## src/rtl/set_bit_encoder.sv

```systemverilog
// Enumerates the set-bit indices of an accepted vector, one index per output beat,
// with a popcount and an all-zero flag carried alongside every beat.
module set_bit_encoder #(
    parameter int WIDTH     = 8,
    parameter bit MSB_FIRST = 1'b0
) (
    input  logic                      clk,
    input  logic                      rst_n,
    input  logic                      in_valid,
    output logic                      in_ready,
    input  logic [WIDTH-1:0]          in_vec,
    output logic                      out_valid,
    input  logic                      out_ready,
    output logic [$clog2(WIDTH)-1:0]  out_idx,
    output logic                      out_last,
    output logic                      out_none,
    output logic [$clog2(WIDTH):0]    out_count
);

    localparam int IDXW = $clog2(WIDTH);
    localparam logic [WIDTH-1:0] ONE = {{(WIDTH-1){1'b0}}, 1'b1};

    // Handshake: a beat (or an input vector) transfers on a rising edge where valid and ready are both 1.
    typedef enum logic {IDLE, EMIT} state_t;

    state_t           state, state_nxt;
    logic [WIDTH-1:0] pending, pending_nxt;
    logic [IDXW:0]    count_q, count_nxt, vec_pop;
    logic             none_q, none_nxt;
    logic [IDXW-1:0]  sel_idx;
    logic             single;

    always_comb begin
        vec_pop = '0;
        for (int i = 0; i < WIDTH; i++) begin
            vec_pop = vec_pop + (IDXW+1)'(in_vec[i]);
        end
    end

    // Later loop iterations win, so the scan direction picks lowest or highest set bit.
    always_comb begin
        sel_idx = '0;
        if (MSB_FIRST) begin
            for (int i = 0; i < WIDTH; i++) begin
                if (pending[i]) sel_idx = IDXW'(i);
            end
        end else begin
            for (int i = WIDTH - 1; i >= 0; i--) begin
                if (pending[i]) sel_idx = IDXW'(i);
            end
        end
    end

    assign single = (pending != '0) && ((pending & (pending - ONE)) == '0);

    assign in_ready  = (state == IDLE);
    assign out_valid = (state == EMIT);
    assign out_idx   = sel_idx;
    assign out_last  = none_q | single;
    assign out_none  = none_q;
    assign out_count = count_q;

    always_comb begin
        state_nxt   = state;
        pending_nxt = pending;
        count_nxt   = count_q;
        none_nxt    = none_q;
        case (state)
            IDLE: begin
                if (in_valid) begin
                    pending_nxt = in_vec;
                    count_nxt   = vec_pop;
                    none_nxt    = (in_vec == '0);
                    state_nxt   = EMIT;
                end
            end
            EMIT: begin
                if (out_ready) begin
                    if (out_last) begin
                        // Clearing everything keeps the idle outputs at zero.
                        state_nxt   = IDLE;
                        pending_nxt = '0;
                        count_nxt   = '0;
                        none_nxt    = 1'b0;
                    end else begin
                        pending_nxt = pending & ~(ONE << sel_idx);
                    end
                end
            end
            default: state_nxt = IDLE;
        endcase
    end

    always_ff @(posedge clk or negedge rst_n) begin
        if (!rst_n) begin
            state   <= IDLE;
            pending <= '0;
            count_q <= '0;
            none_q  <= 1'b0;
        end else begin
            state   <= state_nxt;
            pending <= pending_nxt;
            count_q <= count_nxt;
            none_q  <= none_nxt;
        end
    end

endmodule

```

## config.mk

```make
export PLATFORM = asap7
export DESIGN_NAME = set_bit_encoder
export DESIGN_NICKNAME = d
export VERILOG_FILES = /design/src/rtl/set_bit_encoder.sv
export SDC_FILE = /design/constraint.sdc
export NUM_CORES = 1
export LEC_CHECK = 0
export ABC_AREA = 1
export BUFFER_PORTS_ARGS = -buffer_cell BUFx2_ASAP7_75t_R
export CAP_MARGIN = 30
export CORE_MARGIN = 2.5
export CORE_UTILIZATION = 57
export CORNER = TC
export CTS_BUF_LIST = BUFx16f_ASAP7_75t_R
export CTS_CLUSTER_SIZE = 40
export DETAILED_ROUTE_END_ITERATION = 10
export PLACE_DENSITY_LB_ADDON = 0.15
export SLEW_MARGIN = 25
export SYNTH_ARGS = -nofsm -noshare
export SYNTH_HDL_FRONTEND = slang
export SYNTH_SLANG_ARGS = --single-unit
```

## constraint.sdc

```tcl
# times in ps, capacitances in fF
create_clock -name clk -period 870 [get_ports clk]
set_clock_uncertainty 20 [all_clocks]
set_input_delay 174 -clock clk [delete_from_list [all_inputs] [get_ports clk]]
set_output_delay 174 -clock clk [all_outputs]
set_load 10 [all_outputs]
```

=== Word-level counts from Yosys, hierarchy flattened ===
Index checks and enable logic that the tools add are counted.

* Input port bits: 12
* Bits in registers: 14
* Output and inout bits: 11

* Shifts and indexed selects: 1
* Eq/ne operators: 3
* Bitwise operators: 5
* Add/sub/neg operators: 8
* Multiplexer cells: 24
* Reduce and logical (&&, ||, !) cells: 6

{| class="wikitable"
|+ Operators by type and width
! kind !! count
|-
| 2-to-1 mux 3 bit || 8
|-
| 2-to-1 mux 8 bit || 3
|-
| adder 4 x 1 -> 4 bit || 4
|-
| bitwise AND 8 bit || 2
|-
| zero test 8 bit || 2
|-
| case mux 8 bit (2 select lines) || 1
|-
| 2-to-1 mux 4 bit || 3
|-
| NOT 8 bit || 1
|-
| case mux 4 bit (2 select lines) || 1
|-
| nonzero test 8 bit || 1
|-
| << shifter 1 x 3 -> 8 bit, first input constant || 1
|-
| subtractor 8 x 1 -> 8 bit, second input constant || 1
|-
| 2-to-1 mux 1 bit || 6
|-
| inequality test 2 bit, second input constant || 3
|-
| adder 3 x 1 -> 4 bit || 1
|-
| case mux 1 bit (2 select lines) || 2
|-
| adder 2 x 1 -> 3 bit || 1
|-
| AND reduction 3 bit || 1
|-
| adder 1 x 1 -> 2 bit || 1
|-
| AND reduction 2 bit || 1
|-
| logical AND 1 bit || 1
|-
| NOT 1 bit || 1
|-
| bitwise OR 1 bit || 1
|}

=== Depth between registers and ports, before layout ===
Gate-level depths: netlist (run 1).

* Depth in word-level cells: 14
* Mapped depth: 12

=== Least setup slack after synthesis (run 1) ===
No wires, ideal clock.

* Path kind: input -> register
* Start point: input port in_vec[1]
* End point: register count_q[2], in the netlist out_count[2]
* Arrival: 528.8 ps
* Library setup time: 22.8 ps
* Slack: 298.4 ps
* Required time: 827.2 ps
* Cell stages on the path: 12
* Path through: INVx1 FAx1 INVx1 FAx1 INVx1 FAx1 FAx1 NOR2x1 AND3x1 AOI211x1 NOR3x1 NOR2x1

* Word-level cells in the longest chain between the ends: 9

{| class="wikitable"
|+ Ends and longest elaborated chain
! item !! RTL line !! source
|-
| start: declaration || 11 || <nowiki>input logic [WIDTH-1:0] in_vec,</nowiki>
|-
| adder 1 x 1 -> 2 bit || 36 || <nowiki>vec_pop = vec_pop + (IDXW+1)'(in_vec[i]);</nowiki>
|-
| adder 2 x 1 -> 3 bit || 36 ||
|-
| adder 3 x 1 -> 4 bit || 36 ||
|-
| adder 4 x 1 -> 4 bit (4 in a row) || 36 ||
|-
| 2-to-1 mux 4 bit || 70 || <nowiki>if (in_valid) begin</nowiki>
|-
| case mux 4 bit (2 select lines) || 68 || <nowiki>case (state)</nowiki>
|-
| end signal: assignment || 103 || <nowiki>count_q <= count_nxt;</nowiki>
|-
| end: declaration || 28 || <nowiki>logic [IDXW:0] count_q, count_nxt, vec_pop;</nowiki>
|}

No other way between the ends. The select of a mux whose other input is x is not followed.
A chain may end at the register's enable or synchronous reset.

=== Worst setup path in the final report (run 1) ===
Ends and elaborated chain as after synthesis.

==> results of run 1 <==
[kinds of logic after synthesis]
logic type	share of synthesized area [%]
other cells	0.252
buf+inv	9.76
flops	30.6
fa+ha+maj	5.47
compound gates	24.1
simple gates	29.9
[worst min-delay path by stage]
stage	startpoint	to	cells after the start
4_1_cts	out_count[3]	out_count[3]	1
2_1_floorplan	out_count[3]	out_count[3]	1
3_5_place_dp	out_count[3]	out_count[3]	1
3_3_place_gp	out_count[3]	out_count[3]	1
6_report	out_count[3]	out_count[3]	1
5_1_grt	out_count[3]	out_count[3]	1
[final cells by class]
class	count	area (sq um)	share of cell area, %
clock buffers	3	0.962	4.51
clock inverters	1	0.0583	0.273
inverters	30	1.39	6.49
multi-input cells	93	10.3	48.3
flip-flops and latches	14	5.31	24.9
well taps	38	1.11	5.19
tie cells	14	0.612	2.87
repair buffers	22	1.60	7.52
[worst reg2reg max path: stages, from the launching register on]
cell	delay, ps
DFFASRHQNx1	85
AND2x4	45
AO21x1	59
INVx2	48
NOR2x2	34
OAI21x1	21
[per-layer routing]
metal / vias to the layer above / share of wire [%] / GRT usage [%] / routed length, um
M3: 52 / 52 / 8.83 / 186
M7: - / 0 / 0 / 0
M2: 660 / 34 / 7.32 / 122
M5: 0 / 2.5 / 1.25 / 9
M4: 13 / 11 / 2.54 / 40
M1: 493 / - / - / -
M6: 0 / 0 / 0 / 0
[power groups by stage]
stage	Clock (mW)	Sequential, mW	Combinational (mW)
global route	0.0335	0.0399	0.161
detailed placement	0	0.0396	0.155
finish	0.0327	0.0392	0.154
floorplan	0	0.0373	0.138
CTS	0.0327	0.0393	0.155
global placement	0	0.0393	0.153
[flip-flops by register name, indices dropped and copies added (netlist names)]
signal	flops
out_none	1
out_valid	1
out_count	4
pending	8
[placed cells by master, fill, tap and decap left out, types with 3 or more instances in the layout]
cell type,instances
INVx1,27
BUFx2,22
OAI21x1,14
DFFASRHQNx1,14
TIEHIx1,14
NAND2x1,13
NOR2x1,13
AO21x1,12
AOI21x1,8
AND2x2,6
AND3x1,4
FAx1,4
INVx2,3
NAND2x2,3
NOR3x1,3
BUFx16f,3
[per-stage QoR]
step	utilization (%)	instance area, sq um
after floorplan	-	17.9
after global placement	72.6	20.3
after detailed placement	72.6	20.3
after CTS	76.2	21.3
after global routing	76.2	21.3
final	76.2	21.3
==> results.toml, run 1 <==
[outcome]
outcome = "finished, final reports clean"

[place]
hpwl_um = 299
dp_slack_ps = 252
gp_congestion = 0.509
port_buffers = 22
place_inst = 211

[drt]
drtAntennaViolNets = 0
drt_iter0_drc = 33
drt_pre_antenna_iters = 2
vias = 1218
wl_um = 358
drc = 0
via_per_inst = 5.67
routedWlPerCell_um = 1.67

[grt]
grt_pass1_wl_um = 589
grt_overflow = 0
grt_pass1_vias = 1282
grt_max_degree = 15
gr-usage-all-layers_pct = 4.11

[logic_synthesis]
synth_ff_type = "DFFASRHQNx1"
netlist.area_leader.share_pct = 30.6
yosysMostFrequentCell = "INVx1"
synth_commonest_cells = "27 x INVx1, 14 x DFFASRHQNx1, 14 x OAI21x1"
synth_cell_types = 28
synth_seq_cells = 14
avgSynthCellArea_sq_um = 0.123
syn_inst = 141
syn_area_sq_um = 17.3
ys_seq_area_share_pct = 30.6
yosysTopAreaCell = "DFFASRHQNx1"
synthTopCellsByArea = "DFFASRHQNx1 31%, OAI21x1 9.4%, INVx1 6.8%"
yosys_warnings = 1
postSynth.asyncResetShare_pct = 100

[power_and_ir_drop]
pwr-share-clk_pct = 14.5
switching_share_pct = 55.2
switchingPower_uw = 125
p_total_uw = 226
pwr-share-seq_pct = 17.3
leakagePower_nw = 14.3
worst_ir_drop_vdd_v = 0.00509
power.density_mw_per_mm2 = 10600
intPower_uw = 101
combinationalPowerShare_pct = 68.2

[die]
fp.coreArea_sq_um = 28.0
dieArea_sq_um = 111
start_util_pct = 62.0
fp.dieW_um = 10.5
rows = 19
fp.dieH_um = 10.5
io_pins = 23

[timing]
timing.final.ws_setup_ps = 292
drv_slew = 0
timing.hold.ws_ps = 39.6
setup_viol = 0
min_period_ps = 578
worstMarginPinSlew_ps = 103
max_clock_freq_mhz = 1730
hold_violations = 0
grt_setup_unrepaired = "false"
fin_tns_setup_ps = 0
fin_crit_sh_pct = 66.5
maxSlewHeadroom_pct = 67.7

[clocking]
cts_max_level = 1
cts.sinks = 14
cts.path.max_buffers = 2
insertion_delay_ps = 36
numCtsBuffers = 3
cts_setup_buffers = 0
clkTransAtPathRegs_ps = 9
cts_root_buf = "BUFx16f"
hold_buffers = 0
cts_tree = "done"
post_cts_resized = 0

[cells_and_area]
fill_cells = 167
synthToLayoutAreaGrowth_pct = 23.0
fin_nets = 194
drive_above_1_share_pct = 25.4
stdcell_count = 215
n_antenna_cell = 0

[worst_setup_path]
max_stage_delay_ps = 71
start_kind = "input pin"
r2r_end = "out_count[3]"
cpLargestDelayFamily = "adder cells"
critPathBufInv = 4
critPathSlowestCell = "FAx1"
reg2reg_depth = 5
path_cells = "BUFx2 -> INVx1 -> FAx1 -> INVx1 -> FAx1 -> INVx1 -> FAx1 -> FAx1 -> NOR2x1 -> AND3x1 -> AOI211x1 -> NOR3x1 -> NOR2x1"
r2r_slack_ps = 536
crit_top_cell = "FAx1"
endpoint = "out_count[2]"
critPathRequiredTime_ps = 866
arrival_ps = 574
critical_path_class = "input pin to flop"
cp-end-kind = "flop"
path_max_fanout = 2
crit_path_start = "in_vec[1]"
crit_cells = 13
reg2reg_from = "out_valid"

[min_path]
min_path_type = "flop to flop"

[job]
max_cap_viol_count = 0
Power figures use the tool's default switching activity.
==> run 2, diff against run 1 <==
--- a/config.mk
+++ b/config.mk
@@ -9,7 +9,7 @@
 export BUFFER_PORTS_ARGS = -buffer_cell BUFx2_ASAP7_75t_R
 export CAP_MARGIN = 30
 export CORE_MARGIN = 2.5
-export CORE_UTILIZATION = 57
+export CORE_UTILIZATION = 51
 export CORNER = TC
 export CTS_BUF_LIST = BUFx16f_ASAP7_75t_R
 export CTS_CLUSTER_SIZE = 40
==> constraint.sdc (replaced) <==
# times in ps, capacitances in fF
create_clock -name clk -period 490 [get_ports clk]
set_clock_uncertainty 20 [all_clocks]
set_input_delay 98 -clock clk [delete_from_list [all_inputs] [get_ports clk]]
set_output_delay 98 -clock clk [all_outputs]
set_load 10 [all_outputs]
==> run 2 against run 1 <==
  * Via count grew 3.4%
  * Worst setup slack lost 280 ps
  * Combinational power grew 81%
  * Largest power group unchanged
  * Global-route usage shrank 0.49 points
  * Hold slack lost 2.9 ps
  * Sequential cell count is the same
  * Critical path depth is the same
==> results.toml, run 2 (synthesis results as in run 1) <==
[outcome]
outcome = "finished, final reports clean"

[timing]
timing.final.ws_setup_ps = 12.8
drv_slew = 0
min_period_ps = 477
worstMarginPinSlew_ps = 100
maxSlewHeadroom_pct = 68.6
grt_setup_unrepaired = "true"
max_clock_freq_mhz = 2100
setup_viol = 0
fin_tns_setup_ps = 0
fin_crit_sh_pct = 97.4
hold_violations = 0

[cells_and_area]
regMostFlops = "pending"
fill_cells = 179
fin_nets = 198
drive_above_1_share_pct = 28.3
stdcell_count = 220
final_cell_mix = "24 x INVx1, 19 x BUFx2, 14 x OAI21x1, 14 x DFFASRHQNx1, 14 x TIEHIx1"
final_common_cell = "INVx1"
n_antenna_cell = 0
post-route-util_pct = 71.3
final_area_sq_um = 22.2
synthToLayoutAreaGrowth_pct = 28.3
largest_reg_flops = 8

[drt]
routedWlPerCell_um = 1.58
wl_m3_um = 179
highest_layer = "M5"
drtAntennaViolNets = 0
drt_pre_antenna_iters = 2
wl_um = 347
wl_m2_um = 120
vias = 1260
via_per_inst = 5.73
drc = 0
drt_iter0_drc = 33
m4_wirelength_um = 39

[die]
fp.dieH_um = 10.8
fp.dieW_um = 10.8
rows = 20
io_pins = 23
dieArea_sq_um = 117
start_util_pct = 55.6
fp.coreArea_sq_um = 31.2

[power_and_ir_drop]
leakagePower_nw = 15.8
worst_ir_drop_vdd_v = 0.00945
power.density_mw_per_mm2 = 18100

[worst_setup_path]
crit_top_cell = "FAx1"
path_max_fanout = 2
arrival_ps = 473
cp-end-kind = "flop"
start_kind = "input pin"
critical_path_class = "input pin to flop"
path_cells = "BUFx12f -> INVx4 -> FAx1 -> INVx1 -> FAx1 -> INVx1 -> FAx1 -> FAx1 -> BUFx3 -> NAND2x1 -> AND3x1 -> NOR3x1 -> NOR2x1"
max_stage_delay_ps = 73
reg2reg_depth = 5
critPathRequiredTime_ps = 485
critPathSlowestCell = "FAx1"

[grt]
grt_max_degree = 15
grt_pass1_vias = 1216
grt_overflow = 0
grt_pass1_wl_um = 563
gr-usage-all-layers_pct = 3.62

[clocking]
cts_max_level = 1
cts_tree = "done"
clkTransAtPathRegs_ps = 8
cts_root_buf = "BUFx16f"
numCtsBuffers = 3
insertion_delay_ps = 35
cts.sinks = 14
cts.path.max_buffers = 2

[place]
port_buffers = 22
dp_slack_ps = -37.9
hpwl_um = 298
gp_congestion = 0.497
placed_cell_area_sq_um = 20.7
place_inst = 216

[min_path]
min_path_type = "flop to flop"
hold_depth = 1

[job]
max_cap_viol_count = 0
-- run 2: cell types whose count changed in the layout (fill, tap and decap cells not counted), sizes merged --
cell	before	now
BUF	25	29
INV	31	30
-- run 2: path summary, 6_finish.rpt --
check | start | endpoint | slack, ps
worst max-delay path | in_vec[1] | out_count[1] | 13
worst min-delay path | out_count[3] | out_count[3] | 37
worst max register to register | out_valid | pending[6] | 164
worst min register to register | out_count[3] | out_count[3] | 37
max in group asynchronous | rst_n | out_valid | 386
min in group asynchronous | rst_n | pending[1] | 49
-- run 2: final cells by class --
class / count / area [sq um] / share of cell area, %
clock buffers: 3 / 0.962 / 4.33
inverters: 30 / 1.50 / 6.75
multi-input cells: 93 / 10.3 / 46.3
flip-flops and latches: 14 / 5.31 / 23.9
well taps: 40 / 1.17 / 5.24
tie cells: 14 / 0.612 / 2.75
repair buffers: 26 / 2.41 / 10.8
-- run 2: per-layer routing --
metal,track usage [%],vias to the layer above
M5,1.05,0
M7,0,-
M4,2.19,13
M2,6.91,689
M6,0,0
M3,7.46,58
M1,-,500
-- run 2: repair_timing --
item / in CTS / in global routing
resized for setup: 0 / 16
hold buffers: 0 / 0
setup endpoints to repair: 0 / 4
setup buffers: 0 / 1
-- run 2: power by group --
| group | internal [mW] | switching [mW] |
|---|---|---|
| clock | 0.0423 | 0.0137 |
| sequential | 0.0503 | 0.0190 |
| combinational | 0.0899 | 0.188 |
| total | 0.183 | 0.221 |
-- run 2: metrics by stage --
stage / hold WS (ps) / power (mW)
4_1_cts: 37.1 / 0.405
5_1_grt: 39.4 / 0.419
2_1_floorplan: 34.8 / 0.311
6_report: 36.8 / 0.403
3_5_place_dp: 37.2 / 0.348
3_3_place_gp: 36.2 / 0.345
-- run 2: worst max-delay path, delay by kind of cell --
kind                     cells  cell delay [ps]
adder cells (fa/ha/maj)      4              217
buffers and inverters        5               89
AND/OR/NAND/NOR              4               67
==> run 3, diff against run 2 <==
--- a/config.mk
+++ b/config.mk
@@ -6,15 +6,16 @@
 export NUM_CORES = 1
 export LEC_CHECK = 0
 export ABC_AREA = 1
-export BUFFER_PORTS_ARGS = -buffer_cell BUFx2_ASAP7_75t_R
 export CAP_MARGIN = 30
 export CORE_MARGIN = 2.5
-export CORE_UTILIZATION = 51
+export CORE_UTILIZATION = 56
 export CORNER = TC
 export CTS_BUF_LIST = BUFx16f_ASAP7_75t_R
 export CTS_CLUSTER_SIZE = 40
 export DETAILED_ROUTE_END_ITERATION = 10
+export DONT_BUFFER_PORTS = 1
 export PLACE_DENSITY_LB_ADDON = 0.15
+export RECOVER_POWER = 100
 export SLEW_MARGIN = 25
 export SYNTH_ARGS = -nofsm -noshare
 export SYNTH_HDL_FRONTEND = slang
==> run 3 against run 2 <==
  * Cell area is 12% lower
  * Fmax is 1.5% higher
  * Highest routed layer unchanged
  * Largest power group unchanged
  * Critical endpoint is now out_count[2]
  * First-iteration DRC count is 45% lower
  * Critical path type unchanged
  * Utilization is 1.6 points lower
  * Non-clock buffer count is 23 lower
==> results.toml, run 3 (synthesis results as in run 1) <==
[die]
io_pins = 23
fp.dieH_um = 10.6
fp.dieW_um = 10.6
fp.coreArea_sq_um = 28.3
dieArea_sq_um = 112
start_util_pct = 61.4
rows = 19

[worst_setup_path]
path_cells = "INVx2 -> FAx1 -> INVx1 -> FAx1 -> INVx1 -> FAx1 -> FAx1 -> BUFx3 -> NOR2x1 -> AND3x1 -> AOI211x1 -> NOR3x1 -> NOR2x1"
critical_path_class = "input pin to flop"
endpoint = "out_count[2]"
cp-end-kind = "flop"
reg2reg_depth = 5
r2r_end = "out_count[3]"
crit_top_cell = "FAx1"
critPathBufInv = 4
r2r_slack_ps = 84
path_max_fanout = 3
crit_cells = 13
reg2reg_from = "out_valid"
crit_path_start = "in_vec[3]"
cpLargestDelayFamily = "adder cells"
start_kind = "input pin"
critPathSlowestCell = "FAx1"
critPathRequiredTime_ps = 485
arrival_ps = 465
max_stage_delay_ps = 62

[drt]
wl_m2_um = 108
drc = 0
drt_pre_antenna_iters = 2
drt_iter0_drc = 18
via_per_inst = 6.00
drtAntennaViolNets = 0
wl_m3_um = 169
vias = 1170
routedWlPerCell_um = 1.76
m4_wirelength_um = 52
wl_um = 343

[timing]
drv_slew = 0
fin_crit_sh_pct = 96.0
min_period_ps = 470
maxSlewHeadroom_pct = 56.7
max_clock_freq_mhz = 2130
timing.final.ws_setup_ps = 19.7
hold_violations = 0
setup_viol = 0
grt_setup_unrepaired = "false"
timing.hold.ws_ps = 19.2
worstMarginPinSlew_ps = 139

[power_and_ir_drop]
p_total_uw = 375
leakagePower_nw = 12.7
worst_ir_drop_vdd_v = 0.00801
power.density_mw_per_mm2 = 19100

[clocking]
clkTransAtPathRegs_ps = 8
hold_buffers = 0
post_cts_resized = 0
cts.sinks = 14
cts_tree = "done"
insertion_delay_ps = 35
cts.path.max_buffers = 2
numCtsBuffers = 3
cts_setup_buffers = 0
cts_root_buf = "BUFx16f"
cts_max_level = 1

[cells_and_area]
post-route-util_pct = 69.7
drive_above_1_share_pct = 14.0
fin_nets = 175
final_area_sq_um = 19.7
final_cell_mix = "26 x INVx1, 15 x NAND2x1, 15 x NOR2x1"
synthToLayoutAreaGrowth_pct = 13.5
regMostFlops = "pending"
largest_reg_flops = 8
n_antenna_cell = 0
final_common_cell = "INVx1"

[min_path]
min_path_type = "input pin to async pin"

[place]
placed_cell_area_sq_um = 19.0
port_buffers = 0
dp_slack_ps = -16.5
gp_congestion = 0.534
hpwl_um = 291

[outcome]
outcome = "finished, final reports clean"

[job]
max_cap_viol_count = 0

[grt]
grt_max_degree = 15
grt_pass1_vias = 1159
grt_overflow = 0
gr-usage-all-layers_pct = 3.96
grt_pass1_wl_um = 561
-- run 3: cell count changes in the layout (fill, tap and decap cells not counted) --
cell,change
BUFx2,-17
BUFx3,-3
BUFx12f,-2
INVx1,+2
INVx4,-2
NAND2x1,+2
NAND2x2,-2
NOR2x1,+2
NOR2x2,-2
BUFx6f,-1
INVx2,+1
INVx3,-1
-- run 3: power by group --
part | switching [mW] | leakage, nW | internal (mW) | total (mW)
clock network | 0.0138 | 1.53 | 0.0423 | 0.0561
registers | 0.0175 | 2.28 | 0.0503 | 0.0679
logic | 0.179 | 8.84 | 0.0725 | 0.251
total | 0.210 | 12.7 | 0.165 | 0.375
-- run 3: how the worst min path moves through the flow --
stage,from,end,slack [ps]
2_1_floorplan,out_count[3],out_count[3],35
6_report,rst_n,out_valid,19
5_1_grt,rst_n,out_count[3],18
3_5_place_dp,out_count[3],out_count[3],37
3_3_place_gp,out_count[3],out_count[3],36
4_1_cts,rst_n,out_valid,19
-- run 3: metrics by stage --
stage,TNS [ps],instances
final,0,195
after global routing,0,195
after CTS,0,195
after detailed placement,-30.0,192
after global placement,-2.14,192
after floorplan,0,154
-- run 3: layer usage --
metal  GRT usage [%]  vias to the layer above  part of all wire [%]
M2              7.14                      634                    31
M3              8.03                       69                    49
M5              1.57                        0                   3.8
M1                 -                      454                     -
M4              2.56                       13                    15
M7                 0                        -                     0
M6                 0                        0                     0
-- run 3: final cells by class --
| type | instances | area (sq um) |
|---|---|---|
| Inverter | 30 | 1.40 |
| Tie cell | 14 | 0.612 |
| Multi-Input combinational cell | 93 | 10.1 |
| Sequential cell | 14 | 5.31 |
| Timing Repair Buffer | 3 | 0.233 |
| Clock buffer | 3 | 0.962 |
| Fill cell | 162 | 8.57 |
| Tap cell | 38 | 1.11 |
-- run 3: worst register-to-register path: stages (launching register included) --
cell and delay (ps):
DFFASRHQNx1 81, INVx1 72, AO21x1 74, INVx1 63, NOR2x1 53, OAI21x1 21
